[config.mk]
export PLATFORM = ihp-sg13g2
export DESIGN_NAME = led_frame_writer_flat
export DESIGN_NICKNAME = d
export VERILOG_FILES = /design/src/rtl/led_frame_writer_pkg.sv /design/src/rtl/led_frame_writer_if.sv /design/src/rtl/led_frame_writer_addr_counter.sv /design/src/rtl/led_frame_writer.sv /design/src/flat_wrapper.sv
export SDC_FILE = /design/constraint.sdc
export NUM_CORES = 1
export LEC_CHECK = 0
export BUFFER_PORTS_ARGS = -buffer_cell sg13g2_buf_2
export CAP_MARGIN = 20
export CORE_AREA = 24 24 135 138
export CTS_CLUSTER_DIAMETER = 120
export DETAILED_ROUTE_END_ITERATION = 6
export DIE_AREA = 0 0 159 162
export PLACE_DENSITY_LB_ADDON = 0.1
export SLEW_MARGIN = 5
export SYNTH_ARGS = -nofsm -noshare
export SYNTH_HDL_FRONTEND = slang
export SYNTH_SLANG_ARGS = --single-unit
[constraint.sdc]
create_clock -name clk -period 2.12 [get_ports clk]
set_clock_uncertainty 0.2 [all_clocks]
set_input_delay 0.106 -clock clk [delete_from_list [all_inputs] [get_ports clk]]
set_output_delay 0.106 -clock clk [all_outputs]
set_load 0.02 [all_outputs]
[src/rtl/led_frame_writer_pkg.sv]
// Shared types and constants for the LED frame-buffer write path.
// Colour order inside one row is R, G, B; the writer FSM state set is
// kept here so every block names the states the same way.
package led_frame_pkg;

  localparam int NB_COLORS = 3;

  typedef enum logic [1:0] {COLOR_R, COLOR_G, COLOR_B} color_t;

  typedef enum logic [1:0] {ST_IDLE, ST_WRITE, ST_DONE} writer_state_t;

endpackage

[src/rtl/led_frame_writer_if.sv]
// Pixel stream in / frame-buffer write port out for led_frame_writer.
// The slave modport is the writer; the master modport is the host side
// (deserialiser driving the stream and observing the RAM write port).
// With LED_FRAME_DOUBLE_BUFFER_EN defined, w_addr carries an extra MSB
// selecting the write bank.
interface led_frame_writer_if #(
  parameter int ADDR_WIDTH = 14,
  parameter int DATA_WIDTH = 8
);

`ifdef LED_FRAME_DOUBLE_BUFFER_EN
  localparam int W_ADDR_WIDTH = ADDR_WIDTH + 1;
`else
  localparam int W_ADDR_WIDTH = ADDR_WIDTH;
`endif

  logic [DATA_WIDTH-1:0]   in_data;
  logic                    in_valid;
  logic                    in_sof;
  logic                    in_ready;
  logic                    w_en;
  logic [W_ADDR_WIDTH-1:0] w_addr;
  logic [DATA_WIDTH-1:0]   w_data;
  logic                    frame_done;
  logic                    frame_error;

  modport master (
    output in_data, in_valid, in_sof,
    input  in_ready, w_en, w_addr, w_data, frame_done, frame_error
  );

  modport slave (
    input  in_data, in_valid, in_sof,
    output in_ready, w_en, w_addr, w_data, frame_done, frame_error
  );

endinterface

[src/rtl/led_frame_writer_addr_counter.sv]
// Nested colour/row/angle counters plus the RAM address accumulator.
// addr = color + 3*angle + 3*NB_ANGLES*row is tracked incrementally:
// +1 per colour, +3*NB_ANGLES-2 per row, and a reload from a running
// 3*angle base when the rows wrap. clear+step together lands on the
// position right after the first byte of a frame.
module led_frame_addr_counter
  import led_frame_pkg::*;
#(
  parameter int ADDR_WIDTH    = 14,
  parameter int LED_ROW_WIDTH = 5,
  parameter int NB_ANGLES     = 128
) (
  input  logic                  clk,
  input  logic                  nrst,
  input  logic                  step,
  input  logic                  clear,
  output logic [ADDR_WIDTH-1:0] addr,
  output logic                  last
);

  localparam int ANGLE_WIDTH = $clog2(NB_ANGLES);
  localparam int SUM_WIDTH   = ADDR_WIDTH + 2;
  localparam logic [SUM_WIDTH-1:0]     ROW_STEP   = SUM_WIDTH'(NB_COLORS * NB_ANGLES - (NB_COLORS - 1));
  localparam logic [SUM_WIDTH-1:0]     ANGLE_STEP = SUM_WIDTH'(NB_COLORS);
  localparam logic [ANGLE_WIDTH-1:0]   LAST_ANGLE = ANGLE_WIDTH'(NB_ANGLES - 1);
  localparam logic [LED_ROW_WIDTH-1:0] LAST_ROW   = '1;

  logic [1:0]               color_reg, color_next;
  logic [LED_ROW_WIDTH-1:0] row_reg, row_next;
  logic [ANGLE_WIDTH-1:0]   angle_reg, angle_next;
  logic [ADDR_WIDTH-1:0]    addr_reg, addr_next;
  logic [ADDR_WIDTH-1:0]    base_reg, base_next;

  assign addr = addr_reg;
  assign last = (color_reg == COLOR_B) && (row_reg == LAST_ROW) && (angle_reg == LAST_ANGLE);

  // Next position: restart, restart-and-step, or advance colour -> row -> angle.
  always_comb begin
    color_next = color_reg;
    row_next   = row_reg;
    angle_next = angle_reg;
    addr_next  = addr_reg;
    base_next  = base_reg;
    if (clear) begin
      row_next   = '0;
      angle_next = '0;
      base_next  = '0;
      if (step) begin
        color_next = COLOR_G;
        addr_next  = ADDR_WIDTH'(1);
      end else begin
        color_next = COLOR_R;
        addr_next  = '0;
      end
    end else if (step) begin
      if (last) begin
        color_next = COLOR_R;
        row_next   = '0;
        angle_next = '0;
        base_next  = '0;
        addr_next  = '0;
      end else if (color_reg != COLOR_B) begin
        color_next = color_reg + 2'd1;
        addr_next  = ADDR_WIDTH'({2'b00, addr_reg} + SUM_WIDTH'(1));
      end else if (row_reg != LAST_ROW) begin
        color_next = COLOR_R;
        row_next   = row_reg + LED_ROW_WIDTH'(1);
        addr_next  = ADDR_WIDTH'({2'b00, addr_reg} + ROW_STEP);
      end else begin
        color_next = COLOR_R;
        row_next   = '0;
        angle_next = angle_reg + ANGLE_WIDTH'(1);
        base_next  = ADDR_WIDTH'({2'b00, base_reg} + ANGLE_STEP);
        addr_next  = ADDR_WIDTH'({2'b00, base_reg} + ANGLE_STEP);
      end
    end
  end

  // Counter and accumulator registers.
  always_ff @(posedge clk or negedge nrst) begin
    if (!nrst) begin
      color_reg <= COLOR_R;
      row_reg   <= '0;
      angle_reg <= '0;
      addr_reg  <= '0;
      base_reg  <= '0;
    end else begin
      color_reg <= color_next;
      row_reg   <= row_next;
      angle_reg <= angle_next;
      addr_reg  <= addr_next;
      base_reg  <= base_next;
    end
  end

endmodule

[src/rtl/led_frame_writer.sv]
// LED frame-buffer writer: takes an angle-major pixel byte stream and
// writes each byte into the frame RAM at color + 3*angle + 3*NB_ANGLES*row.
// Writes are registered (one cycle after acceptance). An in_sof mid-frame
// aborts the frame (frame_error) and restarts at address 0.
// Optional macro LED_FRAME_DOUBLE_BUFFER_EN adds a bank bit as w_addr MSB,
// flipped after each completed frame.
module led_frame_writer
  import led_frame_pkg::*;
#(
  parameter int ADDR_WIDTH    = 14,
  parameter int DATA_WIDTH    = 8,
  parameter int LED_ROW_WIDTH = 5,
  parameter int NB_ANGLES     = 128
) (
  input  logic               clk,
  input  logic               nrst,
  led_frame_writer_if.slave  bus
);

  localparam int NB_LED_ROWS = 2 ** LED_ROW_WIDTH;
  localparam int FRAME_BYTES = NB_COLORS * NB_ANGLES * NB_LED_ROWS;

`ifdef LED_FRAME_DOUBLE_BUFFER_EN
  localparam int W_ADDR_WIDTH = ADDR_WIDTH + 1;
`else
  localparam int W_ADDR_WIDTH = ADDR_WIDTH;
`endif

  localparam logic [1:0] S_IDLE  = ST_IDLE;
  localparam logic [1:0] S_WRITE = ST_WRITE;
  localparam logic [1:0] S_DONE  = ST_DONE;

  // The highest frame address must be representable in ADDR_WIDTH bits.
  generate
    if (FRAME_BYTES > 2 ** ADDR_WIDTH) begin : g_addr_range_check
      $error("led_frame_writer: frame of %0d bytes does not fit ADDR_WIDTH=%0d", FRAME_BYTES, ADDR_WIDTH);
    end
  endgenerate

  logic [1:0]              state_reg, state_next;
  logic                    in_ready_reg;
  logic                    w_en_reg;
  logic [W_ADDR_WIDTH-1:0] w_addr_reg, w_addr_next;
  logic [DATA_WIDTH-1:0]   w_data_reg;
  logic                    frame_done_reg;
  logic                    frame_error_reg;
  logic                    accept;
  logic                    sof_accept;
  logic                    data_accept;
  logic                    ctr_step;
  logic                    ctr_clear;
  logic [ADDR_WIDTH-1:0]   ctr_addr;
  logic [ADDR_WIDTH-1:0]   word_addr;
  logic                    ctr_last;

  // A sof byte is taken in IDLE or WRITE; plain bytes only count inside a frame.
  assign accept      = bus.in_valid && in_ready_reg;
  assign sof_accept  = accept && bus.in_sof;
  assign data_accept = accept && !bus.in_sof && (state_reg == S_WRITE);

  // A sof restarts the counters one step past address 0; the last byte parks them at 0.
  assign ctr_clear = sof_accept || (data_accept && ctr_last);
  assign ctr_step  = sof_accept || (data_accept && !ctr_last);

  led_frame_addr_counter #(
    .ADDR_WIDTH    (ADDR_WIDTH),
    .LED_ROW_WIDTH (LED_ROW_WIDTH),
    .NB_ANGLES     (NB_ANGLES)
  ) u_addr_counter (
    .clk   (clk),
    .nrst  (nrst),
    .step  (ctr_step),
    .clear (ctr_clear),
    .addr  (ctr_addr),
    .last  (ctr_last)
  );

  assign word_addr = sof_accept ? '0 : ctr_addr;

`ifdef LED_FRAME_DOUBLE_BUFFER_EN
  logic bank_reg;

  assign w_addr_next = {bank_reg, word_addr};

  // Flip the bank only when a frame has fully completed (DONE cycle).
  always_ff @(posedge clk or negedge nrst) begin
    if (!nrst) begin
      bank_reg <= 1'b0;
    end else if (state_reg == S_DONE) begin
      bank_reg <= ~bank_reg;
    end
  end
`else
  assign w_addr_next = word_addr;
`endif

  // Frame sequencing: IDLE waits for sof, WRITE runs to the last byte, DONE is a one-cycle pause.
  always_comb begin
    state_next = state_reg;
    case (state_reg)
      S_IDLE:  if (sof_accept) state_next = S_WRITE;
      S_WRITE: if (data_accept && ctr_last) state_next = S_DONE;
      S_DONE:  state_next = S_IDLE;
      default: state_next = S_IDLE;
    endcase
  end

  // State and registered outputs; the write lands one cycle after acceptance.
  always_ff @(posedge clk or negedge nrst) begin
    if (!nrst) begin
      state_reg       <= S_IDLE;
      in_ready_reg    <= 1'b0;
      w_en_reg        <= 1'b0;
      w_addr_reg      <= '0;
      w_data_reg      <= '0;
      frame_done_reg  <= 1'b0;
      frame_error_reg <= 1'b0;
    end else begin
      state_reg       <= state_next;
      in_ready_reg    <= (state_next != S_DONE);
      w_en_reg        <= sof_accept || data_accept;
      frame_done_reg  <= (state_next == S_DONE) && (state_reg == S_WRITE);
      frame_error_reg <= sof_accept && (state_reg == S_WRITE);
      if (sof_accept || data_accept) begin
        w_addr_reg <= w_addr_next;
        w_data_reg <= bus.in_data;
      end
    end
  end

  assign bus.in_ready    = in_ready_reg;
  assign bus.w_en        = w_en_reg;
  assign bus.w_addr      = w_addr_reg;
  assign bus.w_data      = w_data_reg;
  assign bus.frame_done  = frame_done_reg;
  assign bus.frame_error = frame_error_reg;

endmodule

[src/flat_wrapper.sv]
// flat-port wrapper written by rule: the top's interface ports become plain ports
module led_frame_writer_flat import led_frame_pkg::*;
#(
  parameter int ADDR_WIDTH    = 14,
  parameter int DATA_WIDTH    = 8,
  parameter int LED_ROW_WIDTH = 5,
  parameter int NB_ANGLES     = 128
)
  (clk, nrst, bus_in_data, bus_in_valid, bus_in_sof, bus_in_ready, bus_w_en, bus_w_addr, bus_w_data, bus_frame_done, bus_frame_error);
  led_frame_writer_if #(.ADDR_WIDTH(ADDR_WIDTH), .DATA_WIDTH(DATA_WIDTH)) bus_i ();
  input  logic clk;
  input  logic nrst;
  input wire logic [$bits(bus_i.in_data)-1:0] bus_in_data;
  input wire logic [$bits(bus_i.in_valid)-1:0] bus_in_valid;
  input wire logic [$bits(bus_i.in_sof)-1:0] bus_in_sof;
  output wire logic [$bits(bus_i.in_ready)-1:0] bus_in_ready;
  output wire logic [$bits(bus_i.w_en)-1:0] bus_w_en;
  output wire logic [$bits(bus_i.w_addr)-1:0] bus_w_addr;
  output wire logic [$bits(bus_i.w_data)-1:0] bus_w_data;
  output wire logic [$bits(bus_i.frame_done)-1:0] bus_frame_done;
  output wire logic [$bits(bus_i.frame_error)-1:0] bus_frame_error;
  assign bus_i.in_data = bus_in_data;
  assign bus_i.in_valid = bus_in_valid;
  assign bus_i.in_sof = bus_in_sof;
  assign bus_in_ready = bus_i.in_ready;
  assign bus_w_en = bus_i.w_en;
  assign bus_w_addr = bus_i.w_addr;
  assign bus_w_data = bus_i.w_data;
  assign bus_frame_done = bus_i.frame_done;
  assign bus_frame_error = bus_i.frame_error;
  led_frame_writer #(.ADDR_WIDTH(ADDR_WIDTH), .DATA_WIDTH(DATA_WIDTH), .LED_ROW_WIDTH(LED_ROW_WIDTH), .NB_ANGLES(NB_ANGLES)) u_core (.clk(clk), .nrst(nrst), .bus(bus_i));
endmodule
# [Word level (Yosys, flattened, before mapping)]
# Index checks and enable logic that the tools add are counted.
[classes] n_addsub=6 n_eq_ne=10 n_mux=30 reduce_logical=19
[op_table] cell="$mux 14" n=11
[op_table] cell="$mux 7" n=5
[op_table] cell="$mux 5" n=5
[op_table] cell="$add 14x1->14 const B" n=1
[op_table] cell="$add 14x2->14 const B" n=1
[op_table] cell="$add 14x9->14 const B" n=1
[op_table] cell="$mux 2" n=6
[op_table] cell="$logic_and 1x1->1" n=10
[op_table] cell="$add 7x1->7 const B" n=1
[op_table] cell="$eq 7x7->1 const B" n=1
[op_table] cell="$ne 3x1->1 const B" n=2
[op_table] cell="$add 5x1->5 const B" n=1
[op_table] cell="$eq 5x5->1 const B" n=1
[op_table] cell="$ne 5x5->1 const B" n=1
[op_table] cell="$eq 2x2->1 const B" n=2
[op_table] cell="$ne 2x2->1 const B" n=2
[op_table] cell="$pmux 2 s2" n=1
[op_table] cell="$logic_or 1x1->1" n=3
[op_table] cell="$reduce_and 3->1" n=1
[op_table] cell="$add 2x1->2 const B" n=1
[op_table] cell="$eq 2x1->1 const B" n=1
[op_table] cell="$logic_not 1->1" n=2
[op_table] cell="$logic_not 2->1" n=1
[op_table] cell="$mux 1" n=2
[op_table] cell="other kinds (2)" n=2
[word_totals] reg_bits=70 out_inout_bits=26

# [Logic depth before layout (Yosys ltp)]
# Gate-level depths: netlist (run 1).
[depth] word_depth=8 mapped_depth=9

# [Hierarchy]
# A second synthesis (run 1) with hierarchy kept.
[unflattened] hier_cells=473 hier_area_um2=7378.3
[by_module_without_submodules] module="led_frame_addr_counter" n_inst=1 cells_each=357 area_each_um2=5129.0 seq_area_each_um2=2057.5
[by_module_without_submodules] module="led_frame_writer" n_inst=1 cells_each=116 area_each_um2=2249.3 seq_area_each_um2=1322.7

# [Worst setup path before layout (run 1)]
# No wires, ideal clock.
[synth_timing] path_type="flip-flop to flip-flop" start="register u_core.in_ready_reg, in the netlist u_core.bus.in_ready" end="register u_core.u_addr_counter.angle_reg[3]" t_arrival_ns=1.098 t_required_ns=1.800 slack_ns=0.702 stages_incl_launch_ff=10 period_less_slack_ns=1.418 path_cell_list="dfrbpq_1 and2_1 buf_2 nand2_1 buf_2 o21ai_1 buf_4 nand4_1 xor2_1 nor2_2"
[synth_via] elab_chain_cells=7 elab_cells_between_ends=13 cone_classes="2 x eq/ne; 1 x mux; 10 x reduce/logical"
[synth_lines] item="start, declared" line_no="led_frame_writer.sv:41" source="logic in_ready_reg;"
[synth_lines] item="start signal, assigned" line_no="led_frame_writer.sv:120" source="in_ready_reg <= (state_next != S_DONE);"
[synth_lines] item="$logic_and 1x1->1 *" line_no="led_frame_writer.sv:57" source="assign accept = bus.in_valid && in_ready_reg;"
[synth_lines] item="$logic_and 1x1->1 (2 in series)" line_no="led_frame_writer.sv:59" source="assign data_accept = accept && !bus.in_sof && (state_reg == S_WRITE);"
[synth_lines] item="$logic_and 1x1->1, on equally long branches" line_no="led_frame_writer.sv:62, led_frame_writer.sv:63"
[synth_lines] item="$logic_or 1x1->1, on equally long branches" line_no="led_frame_writer.sv:62, led_frame_writer.sv:63"
[synth_lines] item="$ne 3x1->1 (no source line) or $reduce_bool 2->1 (tied branches)"
[synth_lines] item="$reduce_and 3->1 (no source line)"
[synth_lines] item="end signal, assigned" line_no="led_frame_writer_addr_counter.sv:90" source="angle_reg <= angle_next;"
[synth_lines] item="end, declared" line_no="led_frame_writer_addr_counter.sv:30" source="logic [ANGLE_WIDTH-1:0] angle_reg, angle_next;"
# Every way passes the cells marked *; elsewhere a longest branch is shown, timed or not.
# A chain may end at the register's enable or synchronous reset.

# [Worst setup path in the final report (run 1)]
[layout_timing] start="register u_core.u_addr_counter.color_reg[1]" end="register u_core.u_addr_counter.base_reg[4]"
[layout_via] elab_chain_cells=8 elab_cells_between_ends=16 cone_classes="4 x eq/ne; 3 x mux; 9 x reduce/logical"
[layout_lines] item="start, declared" line_no="led_frame_writer_addr_counter.sv:28" source="logic [1:0] color_reg, color_next;"
[layout_lines] item="start signal, assigned" line_no="led_frame_writer_addr_counter.sv:88" source="color_reg <= color_next;"
[layout_lines] item="$eq 2x2->1" line_no="led_frame_writer_addr_counter.sv:35" source="assign last = (color_reg == COLOR_B) && (row_reg == LAST_ROW) && (angle_reg == LAST_ANGLE);"
[layout_lines] item="$logic_and 1x1->1 (2 in series)" line_no="led_frame_writer_addr_counter.sv:35"
[layout_lines] item="$logic_not 1->1" line_no="led_frame_writer.sv:63" source="assign ctr_step = sof_accept || (data_accept && !ctr_last);"
[layout_lines] item="$logic_and 1x1->1" line_no="led_frame_writer.sv:63"
[layout_lines] item="$logic_or 1x1->1" line_no="led_frame_writer.sv:63"
[layout_lines] item="$reduce_bool 2->1 (no source line)"
[layout_lines] item="$reduce_and 3->1 (no source line)"
[layout_lines] item="end signal, assigned" line_no="led_frame_writer_addr_counter.sv:92" source="base_reg <= base_next;"
[layout_lines] item="end, declared" line_no="led_frame_writer_addr_counter.sv:32" source="logic [ADDR_WIDTH-1:0] base_reg, base_next;"
# Parallel ways exist; a longest one is shown, timed or not. The select of a mux whose other input is x is not followed.

==> impl.org, run 1 <==
** Global route
- The number of antenna violations at the first check in global routing came to 0.
- Global-route total usage across every layer :: 0.0783
- Largest net degree at the start of global routing :: 17
- For this run the aggregate overflow at the end of global routing stands at 0.
- Via count of the first global-routing pass :: roughly 3,600
- The first global-routing pass estimated about 23,000 µm of wire.

** Die
- The floorplan step defined a core boundary enclosing 12,200 µm².
- Tap insertion was completed with 0 tapcells.
- Starting density of the core :: 0.596
- Row generation in the floorplan step produced 29 rows.
- IO Pins :: 38
- Full die area :: 25,800 µm²
- Width of the chip :: 159 µm
- Die boundary height :: 162 µm

** Setup path
- Traced cell by cell, the critical path runs through nor2b_2 > nand3_1 > o21ai_1 > buf_1 > o21ai_1 > a21o_1.
- Together, buffers and inverters on the worst path number 1.
- By instance count, the cell type seen most on the critical path is o21ai_1.
- STA classifies the critical path endpoint as a register.
- Crit path max-delay cell type :: o21ai_1
- Largest stage delay, worst path :: 0.32 ns
- The critical path in this run is classified as reg -> reg.
- Dominant delay contributor by cell family on the critical path :: compound AO/OA/AOI/OAI gates
- Required time at the endpoint of the critical path :: 2.14 ns
- Worst EP arrival :: around 1.8 ns
- Critical Path Start Type :: register
- Of all nets on the critical path, the largest fanout is 6.

** Clock tree
- Clock edge transition at the registers on the reported setup and hold paths :: 0.03 ns
- CTS Sinks :: 69
- Number of CTS-inserted buffers :: 17
- After clock tree synthesis, the repair step resized 0 gates.
- Clock latency on the worst-skew pair, taken at its later pin, is 0.33 ns.
- No sink is reached through more buffers than the 2 on the longest clock path.
- In this run the post-CTS setup repair buffer count came out at 0.
- CTS Root Cell :: buf_4
- Level count of the clock H-tree :: 4
- TritonCTS built the clock tree.

** Finish
- In the final layout, the multi-input gates occupy between 3000 and 4000 µm².
- Commonest non-fill, non-tap cell in the layout :: nand2_1
- Layout-stage area growth over the synthesis result :: 12.7%
- Summing all non-filler instances in the final layout gives an area of a little over 8000 µm².
- Antenna diode count :: 0
- Fraction of layout cells with a size suffix above 1 :: 0.129
- The filler cells instantiated in the layout total roughly 620.
- At the end of the flow, the number of nets in the layout was around 550.
- Registers take roughly 3400 µm².
- Commonest cells after routing, fill and taps aside :: 71 x nand2_1, 69 x dfrbpq_1, 58 x o21ai_1
- Core utilization of the finished layout :: 0.672

** Drt
- After the first detailed-routing iteration, the DRC count stood at approximately 370.
- Routed via count :: approximately 3,600
- After detailed routing, the average wire length per cell comes to ~26 µm.
- Count of unresolved DRC violations after routing :: 0
- Post-DRT Antenna Nets :: 0
- Using the TritonRoute via totals, the vias-per-cell ratio works out to 6.57.
- Final wirelength :: 14,200 µm
- Iteration count of the initial detailed-routing pass :: 4

** Pwr
- The internal power of the cells totals 0.00267 W.
- Summed over all nets, the switching power comes to 0.000733 W.
- The share of total power dissipated in the clock network is 0.281.
- The completed layout was analyzed and its total power is 0.00340 W.
- Proportion of power drawn by flip-flops and latches :: 0.580
- For this design the ratio of total power to cell area is 417 nW/µm².
- Leakage power :: 293 nW
- The share of total power dissipated in combinational logic is 0.139.
- The worst-case IR drop observed on VDD is ~7.2 mV.
- Net switching fraction of the power :: 0.215

** Placement
- Standard cell area after detailed placement :: 7520 µm²
- Global placement routability congestion :: slightly above 0.5
- Number of port buffers :: 37
- Post-detail-place hpwl :: between 10,000 and 15,000 µm

** Timing
- Final total negative setup slack :: 0 ns
- The final number of max-transition violations is 0.
- Max frequency :: roughly 570 MHz
- In this run the tightest slew margin relative to its limit is 0.829.
- For the pin with the worst max-slew slack, the measured transition is ~0.43 ns.
- The final hold violation count came to 0.
- Crit path time final :: 1.75 ns
- The number of max-fanout violations in the final report came to 1.
- Setup repair after global routing left no endpoint under its margin.
- Dividing the final minimum period by the clock period gives 0.824.
- Setup violation total in the final timing report :: 0
- Final-layout worst hold slack :: 0.0932 ns

** Status
- Result of the run :: complete, but fails checks
- The final reports fail on max-fanout violations.

** Logic synthesis
- Post-Synthesis Mean Instance Area :: 15.4 µm²
- Sequential-to-total area share from yosys stat :: 0.466
- Flip-flop and latch count after synthesis :: about 70
- In the synthesized netlist the dominant register cell turns out to be dfrbpq_1.
- For this run, the number of Yosys warnings is 1.
- In this run the cell area of the synthesized design comes to ~7200 µm².
- After technology mapping, the gate count stands at 470.
- Post-synth net total :: a little under 500
- After synthesis, the netlist uses 35 different library cells.

** Run
- Across the run, the number of max-cap violations was 0.

** Worst hold path
- Hold crit path type :: reg -> reg
-- power by group through the flow --
stage	logic [W]	clock network, W	registers (W)
2_1_floorplan	0.000313	0	0.00198
3_3_place_gp	0.000447	0	0.00199
3_5_place_dp	0.000457	0	0.00199
4_1_cts	0.000474	0.000969	0.00197
5_1_grt	0.000527	0.00103	0.00199
6_report	0.000473	0.000957	0.00197
-- layout make-up --
class	count	share of cell area
inverters	13	0.00866
clock buffers	17	0.0480
repair buffers	91	0.103
multi-input cells	350	0.419
flip-flops and latches	69	0.414
clock inverters	11	0.00733
-- tightest hold or removal path, cell delays in order, from the launching register on --
cell	delay (ns)
dfrbpq_1	0.18
nand2_1	0.04
o21ai_1	0.04
-- synth_stat cells, types with 5 or more instances --
cell type  count  share of area
dfrbpq_1      69           0.47
a21o_1         6          0.011
nor3_2         6          0.014
buf_1         17          0.017
buf_4          5          0.010
nand3_1       21          0.026
a21oi_1       38          0.048
a221oi_1       6          0.012
xnor2_1        8          0.016
o21ai_1       58          0.073
nor3_1         9          0.011
xor2_1        11          0.022
inv_1         13         0.0098
nor2_1        31          0.031
nor4_1         5         0.0075
nand4_1       11          0.017
mux2_1         9          0.023
and4_1         5          0.010
buf_2         14          0.018
and2_1         9          0.011
a22oi_1       12          0.018
nand2_1       71          0.071
nand2b_1      12          0.015
-- through the flow --
stage	cells	setup slack, ns
after floorplan	470	0.702
after global placement	511	0.454
after detailed placement	511	0.397
after CTS	551	0.392
after global routing	551	0.259
final	551	0.374
-- final timing paths --
kind	start	endpoint	slack [ns]	cells after the start
max	u_core.u_addr_counter.color_reg[1]$_DFFE_PN0P_	u_core.u_addr_counter.base_reg[4]$_DFFE_PN0P_	0.37	6
min	u_core.u_addr_counter.base_reg[3]$_DFFE_PN0P_	u_core.u_addr_counter.base_reg[3]$_DFFE_PN0P_	0.09	2
max reg2reg	u_core.u_addr_counter.color_reg[1]$_DFFE_PN0P_	u_core.u_addr_counter.base_reg[4]$_DFFE_PN0P_	0.37	6
min reg2reg	u_core.u_addr_counter.base_reg[3]$_DFFE_PN0P_	u_core.u_addr_counter.base_reg[3]$_DFFE_PN0P_	0.09	2
max in group asynchronous	nrst	u_core.u_addr_counter.angle_reg[6]$_DFFE_PN0P_	0.98	5
min in group asynchronous	nrst	u_core.u_addr_counter.base_reg[11]$_DFFE_PN0P_	0.17	2
-- layer usage --
layer,share of wire,vias to the layer above,wire [µm],track usage
Metal5,0.0013,-,18,0
Metal4,0.065,2,928,0.000880
Metal3,0.41,130,5870,0.113
Metal2,0.52,1636,7430,0.211
Metal1,-,1850,-,-
-- cell families after synthesis --
family                 Yosys count  share of synthesized area
buffers and inverters           51                     0.0608
XOR/XNOR                        19                     0.0381
AO/OA/AOI/OAI                  122                      0.165
AND/OR/NAND/NOR                200                      0.247
multiplexers                     9                     0.0225
flip-flops                      69                      0.466
-- what timing repair did --
| action | in CTS | in global routing |
|---|---|---|
| setup endpoints to repair | 0 | 0 |
| hold buffers | 12 | 0 |
| endpoints found under the hold margin | 23 | 0 |
Note: power is estimated with default switching activity, not from simulation.
==> run 2, diff against run 1 <==
--- a/config.mk
+++ b/config.mk
@@ -7,10 +7,10 @@
 export LEC_CHECK = 0
 export BUFFER_PORTS_ARGS = -buffer_cell sg13g2_buf_2
 export CAP_MARGIN = 20
-export CORE_AREA = 24 24 135 138
+export CORE_AREA = 24 24 141 144
 export CTS_CLUSTER_DIAMETER = 120
 export DETAILED_ROUTE_END_ITERATION = 6
-export DIE_AREA = 0 0 159 162
+export DIE_AREA = 0 0 165 168
 export PLACE_DENSITY_LB_ADDON = 0.1
 export SLEW_MARGIN = 5
 export SYNTH_ARGS = -nofsm -noshare
==> constraint.sdc (replaced) <==
create_clock -name clk -period 1.45 [get_ports clk]
set_clock_uncertainty 0.2 [all_clocks]
set_input_delay 0.0725 -clock clk [delete_from_list [all_inputs] [get_ports clk]]
set_output_delay 0.0725 -clock clk [all_outputs]
set_load 0.02 [all_outputs]
==> impl.org, run 2 (synthesized netlist as in run 1, its figures left out) <==
** Global route
- The number of global-route vias before repair was ~3,800.
- The number of antenna violations at the first check in global routing was 0.
- Wire length of the first global-routing pass :: around 24,000 µm
- Global routing finished with a remaining overflow of 0.
- Largest net degree at the start of global routing :: 17
- Global-route total usage across every layer :: 0.0753

** Finish
- Non-filler cells in the finished layout :: ~620
- Final layout net count :: ~630
- The library cell used most frequently in the layout, excluding fill and tap cells, is buf_1.
- After filler insertion, the fill cell instance count of the layout stands at between 700 and 800.
- Commonest cells after routing, fill and taps aside :: 87 x buf_1, 70 x nand2_1, 60 x dfrbpq_1
- Antenna diode count :: 0
- In the final layout, the share of cells above drive strength 1 is 0.194.
- The area growth from synthesis to layout is 23.6%.

** Setup path
- Highest fanout seen on the critical path :: 4
- The critical path in this run is classified as reg -> reg.
- Data arrives at the worst endpoint at 1.46 ns.
- The worst setup path is captured at a register.
- The worst setup path is launched from a register.
- Data on the critical path is required at its endpoint by about 1.5 ns.
- Flop-to-flop setup slack :: -0.003 ns

** Timing
- Max-slew violation total from the final report :: 0
- Tcrit/Tclk final :: 1.00
- Setup repair after global routing could not meet its margin everywhere.
- Final-layout worst hold slack :: about 0.08 ns
- Setup violations remaining at the end of the flow were counted as 1.
- For this run, the top clock speed supported by timing is a little under 700 MHz.
- Setup WS post-layout :: -0.00293 ns
- At the pin with the least slew margin, the transition time is 0.275 ns.
- Slew margin rel. :: 0.890
- Final Hold Violating Endpoints :: 0
- Crit path time final :: ~1.5 ns
- Number of max-fanout violations in the final report :: 1
- Summed over all failing endpoints, the final setup total negative slack is -0.00293 ns.

** Worst hold path
- The tightest min-delay check is of the reg -> reg type.

** Clock tree
- The longest clock path from root to sink contains 2 buffers.
- Level count of the clock H-tree :: 4
- Clock tree synthesis selected as its root buffer the cell buf_4.
- Clock edge transition at the registers on the reported setup and hold paths :: around 0.04 ns
- Clock Latency Late Sink :: roughly 0.34 ns
- TritonCTS built the clock tree.
- Clock tree synthesis inserted a total of 17 buffers.
- The clock net in this run drives a total of 69 sinks.

** Drt
- Final wirelength :: roughly 15,000 µm
- Per-cell via count in the routed design :: 6.21
- After detailed routing, the average wire length per cell comes to around 24 µm.
- Routed via count :: approximately 3,900
- Count of unresolved DRC violations after routing :: 0
- For this block, the initial DRC count from the detailed router was 234.
- The count of nets left with antenna violations once routing finished came out at 0.
- The first TritonRoute pass finished after 4 iterations.

** Pwr
- Leakage power :: between 300 and 400 nW
- Worst vdd rail ir drop :: 18.5 mV
- For this design the ratio of total power to cell area is 567 nW/µm².

** Die
- Core region area :: 13,700 µm²
- FP Rows :: 31
- Full die area :: between 20,000 and 30,000 µm²
- The die is 165 µm wide.
- During tapcell insertion the tool placed 0 well taps.
- Die boundary height :: around 170 µm
- Starting density of the core :: 0.530
- IO Pins :: 38

** Status
- The run finished, with violations left.
- Violated checks :: max-fanout violations, negative setup slack

** Placement
- Summed over all nets, the half-perimeter wirelength after detailed placement is approximately 11,000 µm.
- Once placement completed, the tool counted placed cells totaling roughly 570.
- In this run the tool buffered the top-level ports with 37 buffer cells.
- Global placement routability congestion :: roughly 0.47

** Run
- Across the run, the number of max-cap violations was 0.
[run 2: cell types whose count changed in the layout (fill, tap and decap cells not counted), moves of 7 or more]
cell      change
buf_1        +48
buf_8         +7
dfrbpq_1      -9
buf_2        +14
dfrbpq_2      +9
[run 2: worst paths after layout]
| check | from | end | cells after the start |
|---|---|---|---|
| max in group asynchronous | nrst | u_core.bus.w_en$_DFF_PN0_ | 4 |
| worst max register to register | u_core.u_addr_counter.row_reg[1]$_DFFE_PN0P_ | u_core.u_addr_counter.base_reg[5]$_DFFE_PN0P_ | 8 |
| min in group asynchronous | nrst | u_core.u_addr_counter.angle_reg[0]$_DFFE_PN0P_ | 2 |
| worst min-delay path | u_core.bus.frame_done$_DFF_PN0_ | u_core.state_reg[0]$_DFF_PN0_ | 1 |
| worst max-delay path | u_core.u_addr_counter.row_reg[1]$_DFFE_PN0P_ | u_core.u_addr_counter.base_reg[5]$_DFFE_PN0P_ | 8 |
| worst min register to register | u_core.bus.frame_done$_DFF_PN0_ | u_core.state_reg[0]$_DFF_PN0_ | 1 |
[run 2: timing repair]
item | CTS | global route
endpoints found under the setup margin | 6 | 41
gates cloned | 0 | 0
pin swaps | 3 | 32
hold endpoints to repair | 36 | 0
gates resized for setup | 3 | 41
hold buffers | 11 | 0
setup buffers | 3 | 17
[run 2: per-layer routing]
| layer | wire length, µm | GRT usage | part of all wire |
|---|---|---|---|
| Metal2 | 7930 | 0.193 | 0.52 |
| Metal3 | 6310 | 0.116 | 0.42 |
| Metal4 | 869 | 0.000161 | 0.057 |
| Metal5 | 38 | 0 | 0.0025 |
[run 2: cell type report]
| class | count | area [µm²] | area share |
|---|---|---|---|
| flip-flops and latches | 69 | 3400 | 0.379 |
| clock inverters | 11 | 59.9 | 0.00668 |
| clock buffers | 17 | 392 | 0.0438 |
| multi-input cells | 350 | 3500 | 0.391 |
| inverters | 13 | 72.6 | 0.00810 |
| repair buffers | 164 | 1540 | 0.172 |
[run 2: report_power, final]
part	internal [W]	total, W	switching, W
logic	0.000334	0.000804	0.000470
registers	0.00279	0.00288	0.0000934
clock network	0.000853	0.00139	0.000541
total	0.00397	0.00508	0.00110
[run 2: through the flow]
| stage | setup WS (ns) | utilization | cell area, µm² | power [W] |
|---|---|---|---|---|
| after floorplan | 0.0321 | - | 7250 | 0.00336 |
| after global placement | 0.00519 | 0.585 | 7990 | 0.00363 |
| after detailed placement | -0.0261 | 0.585 | 7990 | 0.00365 |
| after CTS | 0.00108 | 0.633 | 8650 | 0.00507 |
| after global routing | -0.0562 | 0.655 | 8960 | 0.00530 |
| final | -0.00293 | 0.655 | 8960 | 0.00508 |
[run 2: worst max-delay path: stages (launching register included)]
cell and delay (ns):
dfrbpq_1 0.20, and2_1 0.14, nand3_1 0.18, buf_2 0.14, nor3_2 0.15, buf_2 0.14
and2_1 0.09, o21ai_1 0.06, o21ai_1 0.04
==> run 3, diff against run 2 <==
--- a/config.mk
+++ b/config.mk
@@ -12,6 +12,7 @@
 export DETAILED_ROUTE_END_ITERATION = 6
 export DIE_AREA = 0 0 165 168
 export PLACE_DENSITY_LB_ADDON = 0.1
+export REMOVE_ABC_BUFFERS = 1
 export SLEW_MARGIN = 5
 export SYNTH_ARGS = -nofsm -noshare
 export SYNTH_HDL_FRONTEND = slang
==> impl.org, run 3 (synthesized netlist as in run 1, its figures left out) <==
** Clock tree
- Counting the buffers created by CTS gives 17.
- In this run the deepest clock path goes through 2 buffers.
- CTS Root Cell :: buf_4
- Clock Latency Late Sink :: about 0.34 ns
- CTS Sinks :: 69
- Level count of the clock H-tree :: 4
- TritonCTS clock tree :: built
- After clock tree synthesis, the clock-pin slew on the worst setup and hold paths is 0.04 ns.

** Setup path
- The worst register-to-register path begins at u_core.u_addr_counter.row_reg[2]$_DFFE_PN0P_.
- Required time at the endpoint of the critical path :: 1.46 ns
- STA classifies the critical path endpoint as a register.
- Critical Path Start Type :: register
- Worst R2R Path Depth :: 9
- Launching element of the worst setup path :: u_core.u_addr_counter.row_reg[2]$_DFFE_PN0P_
- Flop-to-flop setup slack :: slightly above 0.02 ns
- Highest fanout seen on the critical path :: 7
- Setup Crit Path Kind :: reg -> reg
- Worst EP arrival :: between 1 and 1.5 ns
- Following the worst setup path forward leads to its endpoint at u_core.u_addr_counter.base_reg[5]$_DFFE_PN0P_.
- Worst r2r dst :: u_core.u_addr_counter.base_reg[5]$_DFFE_PN0P_

** Die
- Width of the chip :: approximately 170 µm
- Full die area :: 27,700 µm²
- Die boundary height :: ~170 µm
- Core region area :: about 14,000 µm²
- During tapcell insertion the tool placed 0 well taps.
- Starting density of the core :: 0.530
- After floorplanning, the core was divided into 31 placement rows.
- During I/O placement, the number of pins put on the boundary was 38.

** Pwr
- Power spread over the standard cell area amounts to ~570 nW/µm².
- Leakage power :: between 300 and 400 nW
- IR analysis of the VDD net gives a maximum drop of 20.2 mV.

** Finish
- Area occupied by registers :: around 3400 µm²
- Compared with the post-synthesis result, the final layout area differs by 22.7%.
- Antenna diode count :: 0
- The library cell used most frequently in the layout, excluding fill and tap cells, is buf_1.
- The multi-input combinational cells in the finished layout cover a total of about 3500 µm².
- Of the cells placed in the final design, the portion with a size suffix greater than 1 is 0.184.
- After the last flow step, the layout net total stands at around 630.
- The library cells used most frequently in the layout, excluding fill and tap cells, are 87 x buf_1, 69 x nand2_1, 65 x dfrbpq_1.
- Counting the fill cells in the layout gives about 700.

** Timing
- Final Hold Violating Endpoints :: 0
- Slew margin rel. :: 0.909
- The number of max-fanout violations in the final report came to 1.
- Setup repair after global routing could not meet its margin everywhere.
- Worst Tran Pin Value :: approximately 0.23 ns
- Max-slew violation total from the final report :: 0
- Final hold analysis gives a worst-case slack of approximately 0.081 ns.
- Of the available clock period, the critical path in the final layout requires 0.986.
- Adding up every negative setup slack in the final design gives 0 ns.
- Timing would allow up to approximately 700 MHz.
- Setup violation total in the final timing report :: 0
- Crit path time final :: around 1.4 ns

** Placement
- Post-detail-place hpwl :: around 12,000 µm
- At the end of routability-driven placement, the weighted congestion stood at approximately 0.46.
- Number of port buffers :: 37

** Drt
- In the routed design, unresolved DRC markers number 0.
- Dividing the detail-routed wire length by the instance count gives approximately 25 µm.
- The first detailed-routing pass ran for 5 iterations.
- The detail route stage leaves a number of antenna-violating nets equal to 0.
- The routed layout has slightly below 4,000 vias.
- Per-cell via count in the routed design :: between 6 and 7
- Summed over all layers, the routed wires come to between 15,000 and 20,000 µm.
- The detailed router finished its first iteration with 317 violations.

** Global route
- The number of global-route vias before repair was approximately 3,900.
- After global routing the overflow that remains totals 0.
- The number of antenna violations at the first check in global routing came to 0.
- Largest net degree at the start of global routing :: 17
- The first global-routing pass estimated 24,600 µm of wire.
- For this run, the total global-route usage over all layers was measured as 0.0775.

** Worst hold path
- In this run the most critical hold path is launched from bus_in_data[7].
- Hold crit path type :: in -> reg

** Status
- Violated checks :: max-fanout violations
- The run finished, with violations left.

** Run
- Number of max-capacitance violations reported :: 0
run 3: final cells by class:
class / instances / share of cell area
Clock inverter: 11 / 0.00673
Inverter: 13 / 0.00816
Clock buffer: 17 / 0.0441
Sequential cell: 69 / 0.381
Timing Repair Buffer: 166 / 0.170
Multi-Input combinational cell: 350 / 0.390
run 3: per-layer routing:
metal   wire, µm  GRT usage  up-vias
Metal5         0          0        -
Metal4       777    0.00241        0
Metal3      6320      0.115      138
Metal2      8490      0.202     1779
Metal1         -          -     1993
run 3: worst min path at each step:
stage / to / slack, ns / cells after the start
CTS: u_core.bus.w_data[0]$_DFFE_PN0P_ / 0.07 / 3
detailed placement: u_core.bus.w_data[6]$_DFFE_PN0P_ / 0.06 / 2
floorplan: u_core.bus.frame_done$_DFF_PN0_ / -0.03 / 0
global placement: u_core.bus.w_data[1]$_DFFE_PN0P_ / 0.06 / 2
global route: u_core.bus.w_data[7]$_DFFE_PN0P_ / 0.05 / 3
finish: u_core.bus.w_data[7]$_DFFE_PN0P_ / 0.08 / 3
run 3: critical path, stage by stage, from the launching register on:
cell and delay (ns):
dfrbpq_2 0.20, and3_2 0.14, nand3_1 0.09, buf_2 0.12, buf_1 0.09, nor3_2 0.12
buf_8 0.11, buf_1 0.08, nand2b_1 0.06, o21ai_1 0.08
run 3: repair_timing:
action,in CTS,in global routing
pin swaps,4,27
hold endpoints to repair,35,0
hold buffers,11,0
setup buffers,5,17
gates resized for setup,2,26
setup endpoints to repair,18,45
run 3: per-stage QoR:
stage	instance area, µm²	worst slack (ns)	utilization	instances	power [W]
CTS	8670	0.0154	0.634	609	0.00508
detailed placement	7980	-0.0381	0.584	565	0.00363
floorplan	6880	-0.423	-	432	0.00330
global placement	7980	-0.0154	0.584	565	0.00362
global route	8890	-0.0848	0.650	626	0.00531
finish	8890	0.0205	0.650	626	0.00510
run 3: report_power, final:
| part | internal (W) | switching (W) |
|---|---|---|
| clock network | 0.000855 | 0.000570 |
| logic | 0.000330 | 0.000469 |
| registers | 0.00278 | 0.0000894 |
